===== src/rtl/alu_arbiter_pkg.sv =====
// Shared definitions for the ALU arbiter: op-code values, arbiter states and default widths.
package alu_arbiter_pkg;

  localparam int ALU_DATA_W = 32;
  localparam int ALU_OP_W   = 6;

  localparam logic [ALU_OP_W-1:0] OP_ADD = 6'd0;
  localparam logic [ALU_OP_W-1:0] OP_SUB = 6'd1;
  localparam logic [ALU_OP_W-1:0] OP_AND = 6'd2;
  localparam logic [ALU_OP_W-1:0] OP_OR  = 6'd3;
  localparam logic [ALU_OP_W-1:0] OP_XOR = 6'd4;

  typedef enum logic [1:0] {
    ST_IDLE = 2'd0,
    ST_EXEC = 2'd1,
    ST_RESP = 2'd2
  } arb_state_e;

endpackage


===== src/rtl/alu_arbiter_if.sv =====
// Request, ALU-side and response signals of the shared-ALU arbiter.
interface alu_arbiter_if #(
  parameter int NUM_REQ = 2,
  parameter int DATA_W  = 32,
  parameter int OP_W    = 6,
  parameter int ID_W    = (NUM_REQ > 1) ? $clog2(NUM_REQ) : 1
);
  // Packed [req][bits] keeps requester i at [i*W +: W] of the flat vector.
  logic [NUM_REQ-1:0]             req_valid;
  logic [NUM_REQ-1:0]             req_ready;
  logic [NUM_REQ-1:0][DATA_W-1:0] req_a;
  logic [NUM_REQ-1:0][DATA_W-1:0] req_b;
  logic [NUM_REQ-1:0][OP_W-1:0]   req_op;

  logic [DATA_W-1:0] alu_a;
  logic [DATA_W-1:0] alu_b;
  logic [OP_W-1:0]   alu_op;
  logic [DATA_W-1:0] alu_out;

  logic              rsp_valid;
  logic              rsp_ready;
  logic [DATA_W-1:0] rsp_data;
  logic [ID_W-1:0]   rsp_id;
  logic              rsp_zero;
  logic              rsp_neg;

  modport slave (
    input  req_valid, req_a, req_b, req_op, alu_out, rsp_ready,
    output req_ready, alu_a, alu_b, alu_op,
           rsp_valid, rsp_data, rsp_id, rsp_zero, rsp_neg
  );

  modport master (
    output req_valid, req_a, req_b, req_op, alu_out, rsp_ready,
    input  req_ready, alu_a, alu_b, alu_op,
           rsp_valid, rsp_data, rsp_id, rsp_zero, rsp_neg
  );
endinterface


===== src/rtl/alu_arbiter_rr_arbiter.sv =====
// Combinational round-robin picker: first asserted request after last_grant wins.
module rr_arbiter #(
  parameter int NUM_REQ = 2,
  parameter int ID_W    = (NUM_REQ > 1) ? $clog2(NUM_REQ) : 1
) (
  input  logic [NUM_REQ-1:0] req,
  input  logic [ID_W-1:0]    last_grant,
  input  logic               en,
  output logic [NUM_REQ-1:0] gnt,
  output logic [ID_W-1:0]    gnt_idx
);

  always_comb begin
    int  c;
    logic found;
    gnt     = '0;
    gnt_idx = '0;
    found   = 1'b0;
    c       = 0;
    for (int k = 1; k <= NUM_REQ; k++) begin
      c = int'(last_grant) + k;
      if (c >= NUM_REQ) c = c - NUM_REQ;
      if (!found && req[c]) begin
        found   = 1'b1;
        gnt_idx = c[ID_W-1:0];
      end
    end
    if (found && en) gnt[gnt_idx] = 1'b1;
  end

endmodule


===== src/rtl/alu_arbiter.sv =====
// Shares one combinational ALU among NUM_REQ requesters, one op in flight,
// results returned over a valid/ready channel tagged with the requester id.
module alu_arbiter
  import alu_arbiter_pkg::*;
#(
  parameter int NUM_REQ = 2,
  parameter int DATA_W  = ALU_DATA_W,
  parameter int OP_W    = ALU_OP_W,
  parameter int ID_W    = (NUM_REQ > 1) ? $clog2(NUM_REQ) : 1
) (
  input logic         clk,
  input logic         rst,
  alu_arbiter_if.slave bus
);

  arb_state_e        state_q, state_d;
  logic [ID_W-1:0]   last_grant_q, last_grant_d;
  logic [ID_W-1:0]   grant_id_q, grant_id_d;
  logic [DATA_W-1:0] alu_a_q, alu_a_d, alu_b_q, alu_b_d;
  logic [OP_W-1:0]   alu_op_q, alu_op_d;
  logic              rsp_valid_q, rsp_valid_d;
  logic [DATA_W-1:0] rsp_data_q, rsp_data_d;
  logic [ID_W-1:0]   rsp_id_q, rsp_id_d;
  logic              rsp_zero_q, rsp_zero_d, rsp_neg_q, rsp_neg_d;

  logic              accept_en, accept, load;
  logic [NUM_REQ-1:0] gnt;
  logic [ID_W-1:0]   gnt_idx;

  assign accept_en = (state_q == ST_IDLE) || (state_q == ST_RESP && bus.rsp_ready);

  rr_arbiter #(.NUM_REQ(NUM_REQ), .ID_W(ID_W)) u_rr (
    .req        (bus.req_valid),
    .last_grant (last_grant_q),
    .en         (accept_en),
    .gnt        (gnt),
    .gnt_idx    (gnt_idx)
  );

  // gnt is only ever set for an asserted req_valid, so any grant is an accept.
  assign accept        = |gnt;
  assign bus.req_ready = gnt;

  always_comb begin
    state_d      = state_q;
    last_grant_d = last_grant_q;
    grant_id_d   = grant_id_q;
    alu_a_d      = alu_a_q;
    alu_b_d      = alu_b_q;
    alu_op_d     = alu_op_q;
    rsp_valid_d  = rsp_valid_q;
    rsp_data_d   = rsp_data_q;
    rsp_id_d     = rsp_id_q;
    rsp_zero_d   = rsp_zero_q;
    rsp_neg_d    = rsp_neg_q;
    load         = 1'b0;
    case (state_q)
      ST_IDLE: load = accept;
      ST_EXEC: begin
        rsp_data_d  = bus.alu_out;
        rsp_id_d    = grant_id_q;
        rsp_zero_d  = (bus.alu_out == '0);
        rsp_neg_d   = bus.alu_out[DATA_W-1];
        rsp_valid_d = 1'b1;
        state_d     = ST_RESP;
      end
      ST_RESP: begin
        if (bus.rsp_ready) begin
          rsp_valid_d = 1'b0;
          state_d     = ST_IDLE;
          load        = accept;
        end
      end
      default: state_d = ST_IDLE;
    endcase
    if (load) begin
      alu_a_d      = bus.req_a[gnt_idx];
      alu_b_d      = bus.req_b[gnt_idx];
      alu_op_d     = bus.req_op[gnt_idx];
      grant_id_d   = gnt_idx;
      last_grant_d = gnt_idx;
      state_d      = ST_EXEC;
    end
  end

  always_ff @(posedge clk or posedge rst) begin
    if (rst) begin
      state_q      <= ST_IDLE;
      last_grant_q <= ID_W'(NUM_REQ - 1);
      grant_id_q   <= '0;
      alu_a_q      <= '0;
      alu_b_q      <= '0;
      alu_op_q     <= '0;
      rsp_valid_q  <= 1'b0;
      rsp_data_q   <= '0;
      rsp_id_q     <= '0;
      rsp_zero_q   <= 1'b0;
      rsp_neg_q    <= 1'b0;
    end else begin
      state_q      <= state_d;
      last_grant_q <= last_grant_d;
      grant_id_q   <= grant_id_d;
      alu_a_q      <= alu_a_d;
      alu_b_q      <= alu_b_d;
      alu_op_q     <= alu_op_d;
      rsp_valid_q  <= rsp_valid_d;
      rsp_data_q   <= rsp_data_d;
      rsp_id_q     <= rsp_id_d;
      rsp_zero_q   <= rsp_zero_d;
      rsp_neg_q    <= rsp_neg_d;
    end
  end

  assign bus.alu_a     = alu_a_q;
  assign bus.alu_b     = alu_b_q;
  assign bus.alu_op    = alu_op_q;
  assign bus.rsp_valid = rsp_valid_q;
  assign bus.rsp_data  = rsp_data_q;
  assign bus.rsp_id    = rsp_id_q;
  assign bus.rsp_zero  = rsp_zero_q;
  assign bus.rsp_neg   = rsp_neg_q;

endmodule


===== src/flat_wrapper.sv =====
// flat-port wrapper written by rule: the top's interface ports become plain ports
module alu_arbiter_flat import alu_arbiter_pkg::*;
#(
  parameter int NUM_REQ = 2,
  parameter int DATA_W  = ALU_DATA_W,
  parameter int OP_W    = ALU_OP_W,
  parameter int ID_W    = (NUM_REQ > 1) ? $clog2(NUM_REQ) : 1
)
  (clk, rst, bus_req_valid, bus_req_a, bus_req_b, bus_req_op, bus_alu_out, bus_rsp_ready, bus_req_ready, bus_alu_a, bus_alu_b, bus_alu_op, bus_rsp_valid, bus_rsp_data, bus_rsp_id, bus_rsp_zero, bus_rsp_neg);
  alu_arbiter_if #(.NUM_REQ(NUM_REQ), .DATA_W(DATA_W), .OP_W(OP_W), .ID_W(ID_W)) bus_i ();
  input logic clk;
  input logic rst;
  input wire logic [$bits(bus_i.req_valid)-1:0] bus_req_valid;
  input wire logic [$bits(bus_i.req_a)-1:0] bus_req_a;
  input wire logic [$bits(bus_i.req_b)-1:0] bus_req_b;
  input wire logic [$bits(bus_i.req_op)-1:0] bus_req_op;
  input wire logic [$bits(bus_i.alu_out)-1:0] bus_alu_out;
  input wire logic [$bits(bus_i.rsp_ready)-1:0] bus_rsp_ready;
  output wire logic [$bits(bus_i.req_ready)-1:0] bus_req_ready;
  output wire logic [$bits(bus_i.alu_a)-1:0] bus_alu_a;
  output wire logic [$bits(bus_i.alu_b)-1:0] bus_alu_b;
  output wire logic [$bits(bus_i.alu_op)-1:0] bus_alu_op;
  output wire logic [$bits(bus_i.rsp_valid)-1:0] bus_rsp_valid;
  output wire logic [$bits(bus_i.rsp_data)-1:0] bus_rsp_data;
  output wire logic [$bits(bus_i.rsp_id)-1:0] bus_rsp_id;
  output wire logic [$bits(bus_i.rsp_zero)-1:0] bus_rsp_zero;
  output wire logic [$bits(bus_i.rsp_neg)-1:0] bus_rsp_neg;
  assign bus_i.req_valid = bus_req_valid;
  assign bus_i.req_a = bus_req_a;
  assign bus_i.req_b = bus_req_b;
  assign bus_i.req_op = bus_req_op;
  assign bus_i.alu_out = bus_alu_out;
  assign bus_i.rsp_ready = bus_rsp_ready;
  assign bus_req_ready = bus_i.req_ready;
  assign bus_alu_a = bus_i.alu_a;
  assign bus_alu_b = bus_i.alu_b;
  assign bus_alu_op = bus_i.alu_op;
  assign bus_rsp_valid = bus_i.rsp_valid;
  assign bus_rsp_data = bus_i.rsp_data;
  assign bus_rsp_id = bus_i.rsp_id;
  assign bus_rsp_zero = bus_i.rsp_zero;
  assign bus_rsp_neg = bus_i.rsp_neg;
  alu_arbiter #(.NUM_REQ(NUM_REQ), .DATA_W(DATA_W), .OP_W(OP_W), .ID_W(ID_W)) u_core (.clk(clk), .rst(rst), .bus(bus_i));
endmodule

===== config.mk =====
export PLATFORM = asap7
export DESIGN_NAME = alu_arbiter_flat
export DESIGN_NICKNAME = d
export VERILOG_FILES = /design/src/rtl/alu_arbiter_pkg.sv /design/src/rtl/alu_arbiter_if.sv /design/src/rtl/alu_arbiter_rr_arbiter.sv /design/src/rtl/alu_arbiter.sv /design/src/flat_wrapper.sv
export SDC_FILE = /design/constraint.sdc
export NUM_CORES = 1
export LEC_CHECK = 0
export ABC_CLOCK_PERIOD_IN_PS = 265
export BUFFER_PORTS_ARGS = -buffer_cell BUFx4_ASAP7_75t_R
export CAP_MARGIN = 25
export CORE_ASPECT_RATIO = 0.5
export CORE_MARGIN = 1
export CORE_UTILIZATION = 31
export CORNER = BC
export CTS_CLUSTER_SIZE = 30
export DETAILED_ROUTE_END_ITERATION = 12
export PLACE_DENSITY = 0.62
export SLEW_MARGIN = 20
export SYNTH_ARGS = -nofsm -noshare
export SYNTH_HDL_FRONTEND = slang
export SYNTH_SLANG_ARGS = --single-unit

===== constraint.sdc =====
# times in ps, capacitances in fF
create_clock -name clk -period 265 [get_ports clk]
set_input_delay 13.25 -clock clk [delete_from_list [all_inputs] [get_ports clk]]
set_output_delay 13.25 -clock clk [all_outputs]
set_load 5 [all_outputs]

== After elaboration in Yosys (flattened, before gate mapping) ==
Index checks and enable logic that the tools add are counted.
Operators by class
  add/subtract/negate cells: 4
  $mul: 0
  div/mod/pow operators: 0
  magnitude comparators: 6
  eq/ne operators: 5
  shift-type cells: 0
  muxes and demuxes: 28
  bitwise logic cells: 0
  reductions and logical operators: 12
Operator list (count)
  32-bit two-way mux: 6
  32-bit by 3-bit less-than comparator with 1-bit output, second input constant: 2
  32-bit by 3-bit >= comparator with 1-bit output, second input constant: 1
  32-bit logical NOT: 1
  32-bit by 3-bit subtractor with 32-bit output, second input constant: 1
  1-bit two-way mux: 13
  6-bit two-way mux: 2
  2-bit two-way mux: 3
  2-bit case mux with 3 select lines: 1
  1-bit logical AND: 4
  1-bit case mux with 2 select lines: 2
  2-bit AND reduction: 2
  3-bit by 2-bit subtractor with 4-bit output, second input constant: 1
  1-bit by 2-bit adder with 3-bit output, second input constant: 1
  3-bit by 2-bit >= comparator with 1-bit output, second input constant: 1
  3-bit by 2-bit inequality test with 1-bit output, second input constant: 1
  1-bit by 1-bit adder with 2-bit output, second input constant: 1
  2-bit by 1-bit equality test with 1-bit output, second input constant: 1
  2-bit equality test, second input constant: 1
  2-bit logical NOT: 1
  1-bit by 2-bit less-than comparator with 1-bit output, second input constant: 1
  2-bit by 1-bit inequality test with 1-bit output, second input constant: 1
  2-bit inequality test, second input constant: 1
  2-bit nonzero test: 1
  5 further kinds: 5
Word-level totals
  register bits after elaboration: 110
  latch bits: 0
  memory bits (writable): 0
  bits in read-only memories: 0
  output and inout port bits: 108
  memories: 0

== Logic depth before layout (Yosys ltp) ==
Gate-level depths: netlist of the first run.
  depth in word-level cells: 20
  gate-level depth with buffers: 6
  depth with buffers taken out: 4

== By module ==
From an unflattened synthesis of the first run, not the netlist that was laid out.
Second synthesis, totals
  cell total of the unflattened synthesis: 634
  area total of the unflattened synthesis: 84.039 um^2
Modules (own cells, without submodules)
  alu_arbiter: times used 1, cells each 629, area each 83.602 um^2, sequential area each 41.320 um^2
  rr_arbiter: times used 1, cells each 5, area each 0.437 um^2, sequential area each 0.000 um^2

== Worst setup path after synthesis of the first run ==
Ideal clock, no wire load.
  path type: register to register
  from: register u_core.state_q[1]
  to: register u_core.alu_b_q[15] (netlist: u_core.bus.alu_b[15])
  library setup time: 14.8 ps
  data arrival time: 156.7 ps
  slack: 93.6 ps
  stages on the path, launching flop included: 6
  period minus slack after synthesis: 171.4 ps
  cells stage by stage: DFFASRHQNx1 NOR2x1 OR3x2 NOR2x2 BUFx3 AO222x2
On the way
  longest elaborated chain between the ends: 8
  elaborated cells between the ends (all ways): 9
RTL lines
  start, declared: line alu_arbiter.sv:16  | arb_state_e state_q, state_d;
  start signal, assigned: line alu_arbiter.sv:100  | state_q <= state_d;
  2-bit equality test: line alu_arbiter.sv:30  | assign accept_en = (state_q == ST_IDLE) || (state_q == ST_RESP && bus.rsp_ready);
  1-bit logical AND: line alu_arbiter.sv:30
  1-bit logical OR (*): line alu_arbiter.sv:30
  1-bit logical AND (*): line alu_arbiter_rr_arbiter.sv:28  | if (found && en) gnt[gnt_idx] = 1'b1;
  2-bit two-way mux (*): line alu_arbiter_rr_arbiter.sv:28
  via bus_req_ready[0]: line flat_wrapper.sv:19  | output wire logic [$bits(bus_i.req_ready)-1:0] bus_req_ready;
  2-bit OR reduction (*): line alu_arbiter.sv:41  | assign accept = |gnt;
  1-bit two-way mux: line alu_arbiter.sv:68  | if (bus.rsp_ready) begin
  1-bit case mux with 2 select lines (*): line alu_arbiter.sv:57  | case (state_q)
  end signal, assigned: line alu_arbiter.sv:104  | alu_b_q <= alu_b_d;
  end, declared: line alu_arbiter.sv:19  | logic [DATA_W-1:0] alu_a_q, alu_a_d, alu_b_q, alu_b_d;
Mark *: on every way through the listed nets, which the timed path passes. The rest lies on a longest branch.
A chain may end at the register's enable or synchronous reset.

== Final worst setup path of the first run ==
  from: register u_core.state_q[1]
  to: register u_core.alu_b_q[1] (netlist: u_core.bus.alu_b[1])
On the way
  longest elaborated chain between the ends: 8
  elaborated cells between the ends (all ways): 9
RTL lines (line)
  2-bit equality test: alu_arbiter.sv:30, alu_arbiter.sv:57
  1-bit logical AND: alu_arbiter.sv:30
  1-bit logical OR: alu_arbiter.sv:30
  1-bit logical AND: alu_arbiter_rr_arbiter.sv:28
  2-bit two-way mux: alu_arbiter_rr_arbiter.sv:28
  2-bit OR reduction: alu_arbiter.sv:41
  1-bit two-way mux: alu_arbiter.sv:68
  1-bit case mux with 2 select lines (*): alu_arbiter.sv:57
Every way passes the cells marked *; elsewhere a longest branch is shown, timed or not.

==> impl_metrics.csv, run 1 <==
group,metric,value,unit
synth,synth_top_cell_by_area,"DFFASRHQNx1",
clocking,cts_setup_buffers,0,
placed_design,place.gp.congestion,0.5505,
run,drv_cap,0,
synth,synth_top_cell_area_share,58.70,%
timing,fmax,4163,MHz
timing,rsz0062_at_grt,"no",
detailed_routing,drc,0,
status,status,"finished clean",
global_routing,grt_pass1_vias,6424,
placed_design,dpl.cell_count,860,
clocking,htree_levels,3,
timing,drv_slew,0,
synth,syn_inst,414,
clocking,cts_root_buf,"BUFx8",
clocking,cts_max_path_buffers,2,
setup_path,worst-setup-path-type,"reg -> reg",
clocking,cts.sinks,109,
global_routing,overflow,0,
timing,tightest_slew,160.0,ps
synth,ys_top_cells_by_area,"DFFASRHQNx1 (59%), AO222x2 (17%), INVx1 (6.8%)",
detailed_routing,wl,2193,um
timing,finalSetupViolCount,0,
timing,setup_tns,0,ps
setup_path,r2r_cells,5,
layout,fin_cells,1026,
min_path,min_path_type,"in -> reg",
timing,period_minus_slack,240.2,ps
synth,syn-cell-area,70.39,um^2
detailed_routing,drt_iter0_markers,147,
detailed_routing,wl_per_cell,2.137,um
placed_design,port_buffers,284,
power,power.leakage,0.05809,uW
power,cellPowerDensity,34730,mW/mm^2
setup_path,setup.worst_path.end_class,"flop",
timing,max_slew_margin,49.99,%
synth,yosysWarnings,1,
layout,drive_gt1_share,60.23,%
floorplanning,dieArea,295.0,um^2
synth,yosysUniqueCellTypes,24,
detailed_routing,final_antenna_net_count,0,
layout,diodes,0,
floorplanning,core,224.0,um^2
detailed_routing,dr.pass1.iters,3,
synth,syn_avg_cell_area,0.1700,um^2
global_routing,track_usage,8.982,%
synth,ys_seq_elements,109,
setup_path,path_max_fanout,73,
detailed_routing,vias,6688,
timing,hold_viol,0,
floorplanning,io_pins,285,
layout,final_net_count,1120,
power,ir_drop,12.77,mV
floorplanning,initial_core_util,31.42,%
detailed_routing,vias_per_cell,6.519,
floorplanning,chipWidth,23.31,um
global_routing,grt_max_degree,74,
timing,finalCritPeriodShare,90.64,%
synth,yosysSeqAreaShare,58.70,%
global_routing,grt_pass1_wl,3327,um
clocking,cts_tree,"built",
setup_path,cp.arrival,281,ps
layout,areaGrowthSynthToFinish,67.59,%
clocking,numCtsBuffers,9,
floorplanning,die_h,12.66,um
setup_path,cp.required,305,ps
clocking,worstSkewPairLatency,45,ps
min_path,whs_path_depth,3,
clocking,cts.clk_slew.worst_paths,17,ps
placed_design,place_hpwl,1621,um
floorplanning,rows,39,
setup_path,crit_path_start_kind,"flop",
timing,skew,4.572,ps
[cell families after synthesis]
group | after synthesis | synth area share (%)
and+or+nand+nor | 48 | 6.359
DFF | 109 | 58.70
other | 1 | 0.06214
AOI/OAI and AO/OA | 111 | 23.41
buffers and inverters | 145 | 11.47
[path summary, 6_finish.rpt]
kind | startpoint | endpoint | slack (ps)
hold / removal | bus_alu_out[27] | u_core.bus.rsp_data[27]$_DFFE_PP0P_ | 1
max in group asynchronous | rst | u_core.bus.alu_b[8]$_DFFE_PP0P_ | 175
min in group asynchronous | rst | u_core.bus.alu_b[21]$_DFFE_PP0P_ | 2
setup / recovery | u_core.state_q[1]$_DFFE_PP0P_ | u_core.bus.alu_b[1]$_DFFE_PP0P_ | 25
hold reg to reg | u_core.bus.rsp_zero$_DFFE_PP0P_ | u_core.bus.rsp_zero$_DFFE_PP0P_ | 38
setup reg to reg | u_core.state_q[1]$_DFFE_PP0P_ | u_core.bus.alu_b[1]$_DFFE_PP0P_ | 25
[final cells by class]
class | instances | area (um^2)
clock inverter | 4 | 0.3208
inverter | 111 | 4.913
clock buffer | 12 | 2.274
tap | 78 | 2.274
timing repair buffer | 444 | 41.14
sequential | 109 | 41.32
fill | 1134 | 106.1
tie | 109 | 4.768
multi-input combinational | 159 | 20.95
[through the flow]
step	hold WS [ps]	total power [uW]	util, %	instance area, um^2	setup WS, ps
detailed placement	36.50	3393	46.62	104.4	68.05
global route	0.3892	4225	52.66	118.0	13.91
global placement	36.43	3382	46.62	104.4	69.35
floorplan	19.28	2680	-	75.13	93.55
finish	1.425	4096	52.66	118.0	24.81
CTS	0.8524	4109	52.59	117.8	23.60
[per-layer routing]
| layer | GRT usage (%) | wire (um) | part of all wire, % |
|---|---|---|---|
| M2 | 17.94 | 722 | 33 |
| M3 | 17.17 | 1016 | 46 |
| M4 | 3.362 | 192 | 8.8 |
| M5 | 6.160 | 261 | 12 |
| M6 | 0 | 0 | 0 |
| M7 | 0 | 0 | 0 |
[synth_stat cells]
library cell  instances
AO222x2              70
TIEHIx1               1
OAI21x1               1
INVx3                 1
OA211x2               1
AOI21x1               1
NOR2x1                2
BUFx6f                5
AO21x1                3
INVx1               109
DFFASRHQNx1         109
BUFx2                16
NAND2x1               2
BUFx4f                5
INVx2                 1
BUFx3                 8
AND2x2                1
OR4x1                 4
OR3x2                 1
NOR2x2                1
AOI22x1               1
OR5x1                 5
OA21x2               34
OR3x1                32
[state kept, by name, summed over array words and instances, names as in the netlist]
signal	flops
u_core.bus.rsp_data	31
u_core.bus.rsp_zero	1
u_core.last_grant_q	1
u_core.bus.rsp_valid	1
u_core.bus.alu_b	32
u_core.bus.rsp_neg	1
u_core.bus.alu_a	32
u_core.bus.rsp_id	1
u_core.bus.alu_op	6
u_core.grant_id_q	1
u_core.state_q	2
[power breakdown]
group | internal (uW) | switching (uW) | leakage [uW]
clock | 238 | 219 | 0.00228
combinational | 1250 | 1210 | 0.0429
sequential | 1080 | 101 | 0.0129
[critical path: stages, from the launching register on]
cell and delay (ps):
DFFASRHQNx1 54, NOR2x1 16, OR3x2 31, BUFx6f 22, AO222x2 49, BUFx2 14
[layout by cell type (no fill, tap or decap)]
cell type and instances:
BUFx4 284, BUFx2 150, DFFASRHQNx1 109, TIEHIx1 109, INVx1 108, AO222x2 70, OA21x2 34, OR3x1 32
BUFx8 9, BUFx6f 6, OR5x1 5, INVx3 4, OR4x1 4, BUFx3 4, AO21x1 3, BUFx12 3
NOR2x1 2, INVx2 2, NAND2x1 2, OR3x2 1, OA211x2 1, NOR2x2 1, AND2x2 1, OAI21x1 1
AOI21x1 1, AOI22x1 1, INVx5 1
[what timing repair did]
action / 4_1_cts / 5_1_grt
hold buffers: 148 / 2
endpoints found under the hold margin: 94 / 2
resized for setup: 0 / 0
Note: power is estimated with default switching activity, not from simulation.
==> inputs of run 2 (changes only) <==
- ABC_CLOCK_PERIOD_IN_PS: 265 -> 270
- PLACE_DENSITY: 0.62 -> 0.6
- clock period: 265 -> 270 ps (I/O delays scaled with it)
==> impl_metrics.csv, run 2 (synthesis results as in run 1) <==
group,metric,value,unit
status,status,"finished clean",
setup_path,rrSetupSlack,20,ps
min_path,whs_path_depth,3,
min_path,min_path_type,"in -> reg",
global_routing,grt_pass1_wl,3462,um
setup_path,crit-reg2reg-capture,"u_core.bus.alu_b[6]$_DFFE_PP0P_",
timing,period_minus_slack,249.7,ps
timing,tightest_slew,167.8,ps
layout,fin_cells,1044,
layout,final_common_cell,"BUFx4",
detailed_routing,vias_per_cell,6.533,
timing,fmax,4006,MHz
timing,skew,2.770,ps
timing,hold_viol,0,
clocking,worstSkewPairLatency,43,ps
detailed_routing,final_antenna_net_count,0,
global_routing,track_usage,9.340,%
floorplanning,chipWidth,23.31,um
power,cellPowerDensity,33500,mW/mm^2
timing,setup_tns,0,ps
placed_design,port_buffers,284,
clocking,numCtsBuffers,9,
floorplanning,die_h,12.66,um
clocking,htree_levels,3,
detailed_routing,wl_per_cell,2.176,um
clocking,cts_root_buf,"BUFx8",
placed_design,place_hpwl,1650,um
placed_design,place.gp.congestion,0.5373,
layout,areaGrowthSynthToFinish,69.22,%
power,ir_drop,11.49,mV
floorplanning,dieArea,295.0,um^2
detailed_routing,dr.pass1.iters,4,
placed_design,placed_area,104.3,um^2
detailed_routing,drc,0,
floorplanning,initial_core_util,31.42,%
clocking,cts.sinks,109,
layout,drive_gt1_share,60.97,%
detailed_routing,wl,2272,um
timing,finalSetupViolCount,0,
layout,fill_cells,1149,
global_routing,grt_pass1_vias,6790,
min_path,min_to,"u_core.bus.alu_a[15]$_DFFE_PP0P_",
floorplanning,rows,39,
timing,drv_slew,0,
setup_path,r2r_cells,5,
clocking,cts_setup_buffers,0,
clocking,cts.clk_slew.worst_paths,18,ps
setup_path,crit_path_start_kind,"flop",
global_routing,overflow,0,
power,power.leakage,0.05843,uW
clocking,cts_tree,"built",
setup_path,cp.required,310,ps
global_routing,grt_max_degree,74,
clocking,cts_resized,0,
floorplanning,core,224.0,um^2
layout,layout_common_cells,"BUFx4 (284), BUFx2 (169), DFFASRHQNx1 (109), TIEHIx1 (109), INVx1 (108)",
timing,rsz0062_at_grt,"no",
clocking,cts_max_path_buffers,2,
min_path,hold_start,"bus_req_a[15]",
setup_path,reg2reg_from,"u_core.state_q[1]$_DFFE_PP0P_",
setup_path,setup.worst_path.end_class,"flop",
floorplanning,io_pins,285,
timing,max_slew_margin,47.57,%
placed_design,dpl.cell_count,859,
setup_path,cp.arrival,290,ps
layout,diodes,0,
run,drv_cap,0,
setup_path,worst-setup-path-type,"reg -> reg",
layout,final_net_count,1138,
detailed_routing,drt_iter0_markers,151,
detailed_routing,vias,6820,
timing,finalCritPeriodShare,92.46,%
setup_path,path_max_fanout,73,
layout,design_area,119.1,um^2
==> run 2: area by class of cell <==
| type | instances | area (um^2) | share of cell area [%] |
|---|---|---|---|
| well taps | 78 | 2.274 | 1.909 |
| inverters | 111 | 4.913 | 4.125 |
| repair buffers | 462 | 42.38 | 35.58 |
| clock buffers | 10 | 1.750 | 1.469 |
| tie cells | 109 | 4.768 | 4.002 |
| flip-flops and latches | 109 | 41.32 | 34.69 |
| clock inverters | 6 | 0.7582 | 0.6365 |
| multi-input cells | 159 | 20.95 | 17.59 |
==> run 2: worst max path at each step <==
stage | start | to
2_1_floorplan | u_core.state_q[1]$_DFFE_PP0P_ | u_core.bus.alu_b[15]$_DFFE_PP0P_
3_3_place_gp | u_core.state_q[1]$_DFFE_PP0P_ | u_core.bus.alu_a[24]$_DFFE_PP0P_
3_5_place_dp | u_core.state_q[1]$_DFFE_PP0P_ | u_core.bus.alu_a[23]$_DFFE_PP0P_
4_1_cts | u_core.state_q[1]$_DFFE_PP0P_ | u_core.bus.alu_a[23]$_DFFE_PP0P_
5_1_grt | u_core.state_q[1]$_DFFE_PP0P_ | u_core.bus.alu_b[6]$_DFFE_PP0P_
6_report | u_core.state_q[1]$_DFFE_PP0P_ | u_core.bus.alu_b[6]$_DFFE_PP0P_
==> run 2: power by group <==
group	internal (uW)	switching [uW]	leakage [uW]	total, uW
clock network	183	229	0.00194	412
registers	1060	102	0.0129	1170
logic	1230	1190	0.0436	2410
==> run 2: routing by layer <==
metal	routed length, um	GRT usage, %
M5	251	5.953
M3	1099	18.64
M7	0	0
M6	0	0
M4	219	3.707
M2	702	17.93
==> run 2: repair_timing <==
item | CTS | global route
hold buffers | 164 | 5
hold endpoints to repair | 86 | 5
endpoints found under the setup margin | 0 | 0
==> run 2: critical path, cell delays in order, from the launching register on <==
cell	delay [ps]
DFFASRHQNx1	54
NOR2x1	17
OR3x2	30
BUFx3	43
AO222x2	49
BUFx2	15
==> run 2: per-stage QoR <==
stage	hold WS, ps	worst slack (ps)	util [%]	total power (uW)
final	2.325	20.35	53.17	3990
after global routing	0.009361	20.28	53.17	4113
after CTS	1.289	39.29	53.01	4000
after detailed placement	30.89	54.52	46.55	3333
after global placement	30.07	55.24	46.55	3322
after floorplan	19.53	98.55	-	2630
==> inputs of run 3 (changes only) <==
- BUFFER_PORTS_ARGS: -buffer_cell BUFx4_ASAP7_75t_R -> -buffer_cell BUFx3_ASAP7_75t_R
==> impl_metrics.csv, run 3 (synthesis results as in run 1) <==
group,metric,value,unit
timing,finalSetupViolCount,6,
layout,final_common_cell,"BUFx2",
timing,setup_ws,-0.8092,ps
clocking,worstSkewPairLatency,43,ps
power,cellPowerDensity,31520,mW/mm^2
global_routing,grt_pass1_wl,3433,um
floorplanning,io_pins,285,
power,ir_drop,12.27,mV
timing,skew,3.499,ps
setup_path,reg2reg_from,"u_core.state_q[0]$_DFFE_PP0P_",
clocking,cts.sinks,109,
clocking,numCtsBuffers,9,
global_routing,grt_max_degree,74,
floorplanning,rows,39,
detailed_routing,dr.pass1.iters,4,
global_routing,track_usage,9.186,%
setup_path,crit_buf_inv,2,
status,status,"complete, but fails checks",
timing,period_minus_slack,270.8,ps
timing,finalCritPeriodShare,100.3,%
setup_path,max_stage_delay,71,ps
layout,drive_gt1_share,66.10,%
status,violations,"negative setup slack",
clocking,cts_root_buf,"BUFx8",
global_routing,grt_pass1_vias,6768,
clocking,cts_tree,"built",
clocking,cts.clk_slew.worst_paths,16,ps
run,drv_cap,0,
layout,register_area,41.32,um^2
setup_path,path_max_fanout,67,
floorplanning,dieArea,295.0,um^2
global_routing,use_m2,17.77,%
layout,fill_cells,1147,
placed_design,place.gp.congestion,0.5386,
timing,hold_viol,0,
floorplanning,core,224.0,um^2
clocking,cts_resized,0,
layout,final_net_count,1284,
global_routing,overflow,0,
setup_path,rrSetupSlack,-0.8,ps
layout,layout_common_cells,"BUFx2 (316), BUFx3 (290), DFFASRHQNx1 (109), TIEHIx1 (109), INVx1 (108)",
placed_design,port_buffers,284,
min_path,min_to,"u_core.state_q[1]$_DFFE_PP0P_",
detailed_routing,wl,2386,um
layout,multiInputGateArea,20.95,um^2
layout,diodes,0,
setup_path,cp.arrival,309,ps
clocking,htree_levels,3,
clocking,cts_max_path_buffers,2,
timing,drv_slew,0,
setup_path,worst-setup-path-type,"reg -> reg",
layout,postLayoutCoreUtil,55.96,%
layout,areaGrowthSynthToFinish,78.11,%
detailed_routing,vias_per_cell,6.298,
timing,max_slew_margin,52.57,%
detailed_routing,final_antenna_net_count,0,
timing,fmax,3693,MHz
power,power.leakage,0.06167,uW
setup_path,crit_slowest_cell,"DFFASRHQNx1",
floorplanning,initial_core_util,31.42,%
setup_path,crit_path_start_kind,"flop",
global_routing,grt_use_m4,3.402,%
global_routing,use_m3,18.44,%
setup_path,r2r_cells,4,
min_path,whs_path_depth,4,
timing,tightest_slew,151.8,ps
setup_path,cp.required,309,ps
setup_path,crit-reg2reg-capture,"u_core.bus.alu_a[23]$_DFFE_PP0P_",
clocking,cts_setup_buffers,0,
timing,holdWs,2.748,ps
placed_design,place_hpwl,1618,um
setup_path,path_delay_family,"compound AO/OA/AOI/OAI gates",
detailed_routing,drc,0,
detailed_routing,wl_per_cell,2.005,um
detailed_routing,drt_iter0_markers,123,
global_routing,grt_busiest_layer,"M3",
detailed_routing,vias,7495,
floorplanning,die_h,12.66,um
min_path,min_path_type,"in -> reg",
setup_path,path_cells,"OA211x2, BUFx6f, AO222x2, BUFx2",
floorplanning,chipWidth,23.31,um
setup_path,setup.worst_path.end_class,"flop",
min_path,hold_start,"bus_rsp_ready",
[run 3: cell types whose count changed in the layout (fill, tap and decap cells not counted), sizes merged]
| cell | before | now |
|---|---|---|
| BUF | 472 | 621 |
| INV | 116 | 114 |
| CKINVDC | 1 | 0 |
[run 3: worst max-delay path by stage]
stage / from / to / slack [ps] / depth (start not counted)
after global placement: u_core.state_q[0]$_DFFE_PP0P_ / u_core.bus.alu_a[20]$_DFFE_PP0P_ / 50 / 3
after CTS: u_core.state_q[0]$_DFFE_PP0P_ / bus_req_ready[1] / 26 / 3
final: u_core.state_q[0]$_DFFE_PP0P_ / u_core.bus.alu_a[23]$_DFFE_PP0P_ / -0.8 / 4
after global routing: u_core.state_q[0]$_DFFE_PP0P_ / u_core.bus.alu_a[27]$_DFFE_PP0P_ / -8 / 4
after detailed placement: u_core.state_q[0]$_DFFE_PP0P_ / u_core.bus.alu_a[23]$_DFFE_PP0P_ / 51 / 3
after floorplan: u_core.state_q[1]$_DFFE_PP0P_ / u_core.bus.alu_b[15]$_DFFE_PP0P_ / 99 / 5
[run 3: worst register-to-register path, stage by stage, from the launching register on]
cell and delay (ps):
DFFASRHQNx1 71, OA211x2 54, BUFx6f 22, AO222x2 104
BUFx2 15
[run 3: area by class of cell]
cell class / instances / share of cell area [%]
sequential: 109 / 32.96
tie: 109 / 3.803
clock inverter: 3 / 0.1861
clock buffer: 13 / 1.651
multi-input combinational: 159 / 16.71
tap: 78 / 1.814
timing repair buffer: 608 / 38.96
inverter: 111 / 3.919
[run 3: stage by stage]
step	setup TNS (ps)	total power (uW)	setup WS [ps]	instances	cell area, um^2
2_1_floorplan	0	2630	98.55	522	75.13
3_3_place_gp	0	3235	49.95	860	100.2
3_5_place_dp	0	3247	50.66	860	100.2
4_1_cts	0	3883	25.55	1053	115.4
5_1_grt	-103.1	4070	-7.999	1190	125.4
6_report	-2.856	3952	-0.8092	1190	125.4
[run 3: repair_timing]
item                                    CTS  global route
hold buffers                            177           137
hold endpoints to repair                137           113
endpoints found under the setup margin    0             0
[run 3: power by group]
group	leakage, uW	switching [uW]	internal (uW)
registers	0.0129	107	1060
clock network	0.00192	209	200
logic	0.0469	1210	1160
[run 3: per-layer routing]
metal  wire [um]  vias up
M1             -     2755
M3          1243      567
M4           223      246
M6             0        0
M2           721     3927
M7             0        -
M5           198        0
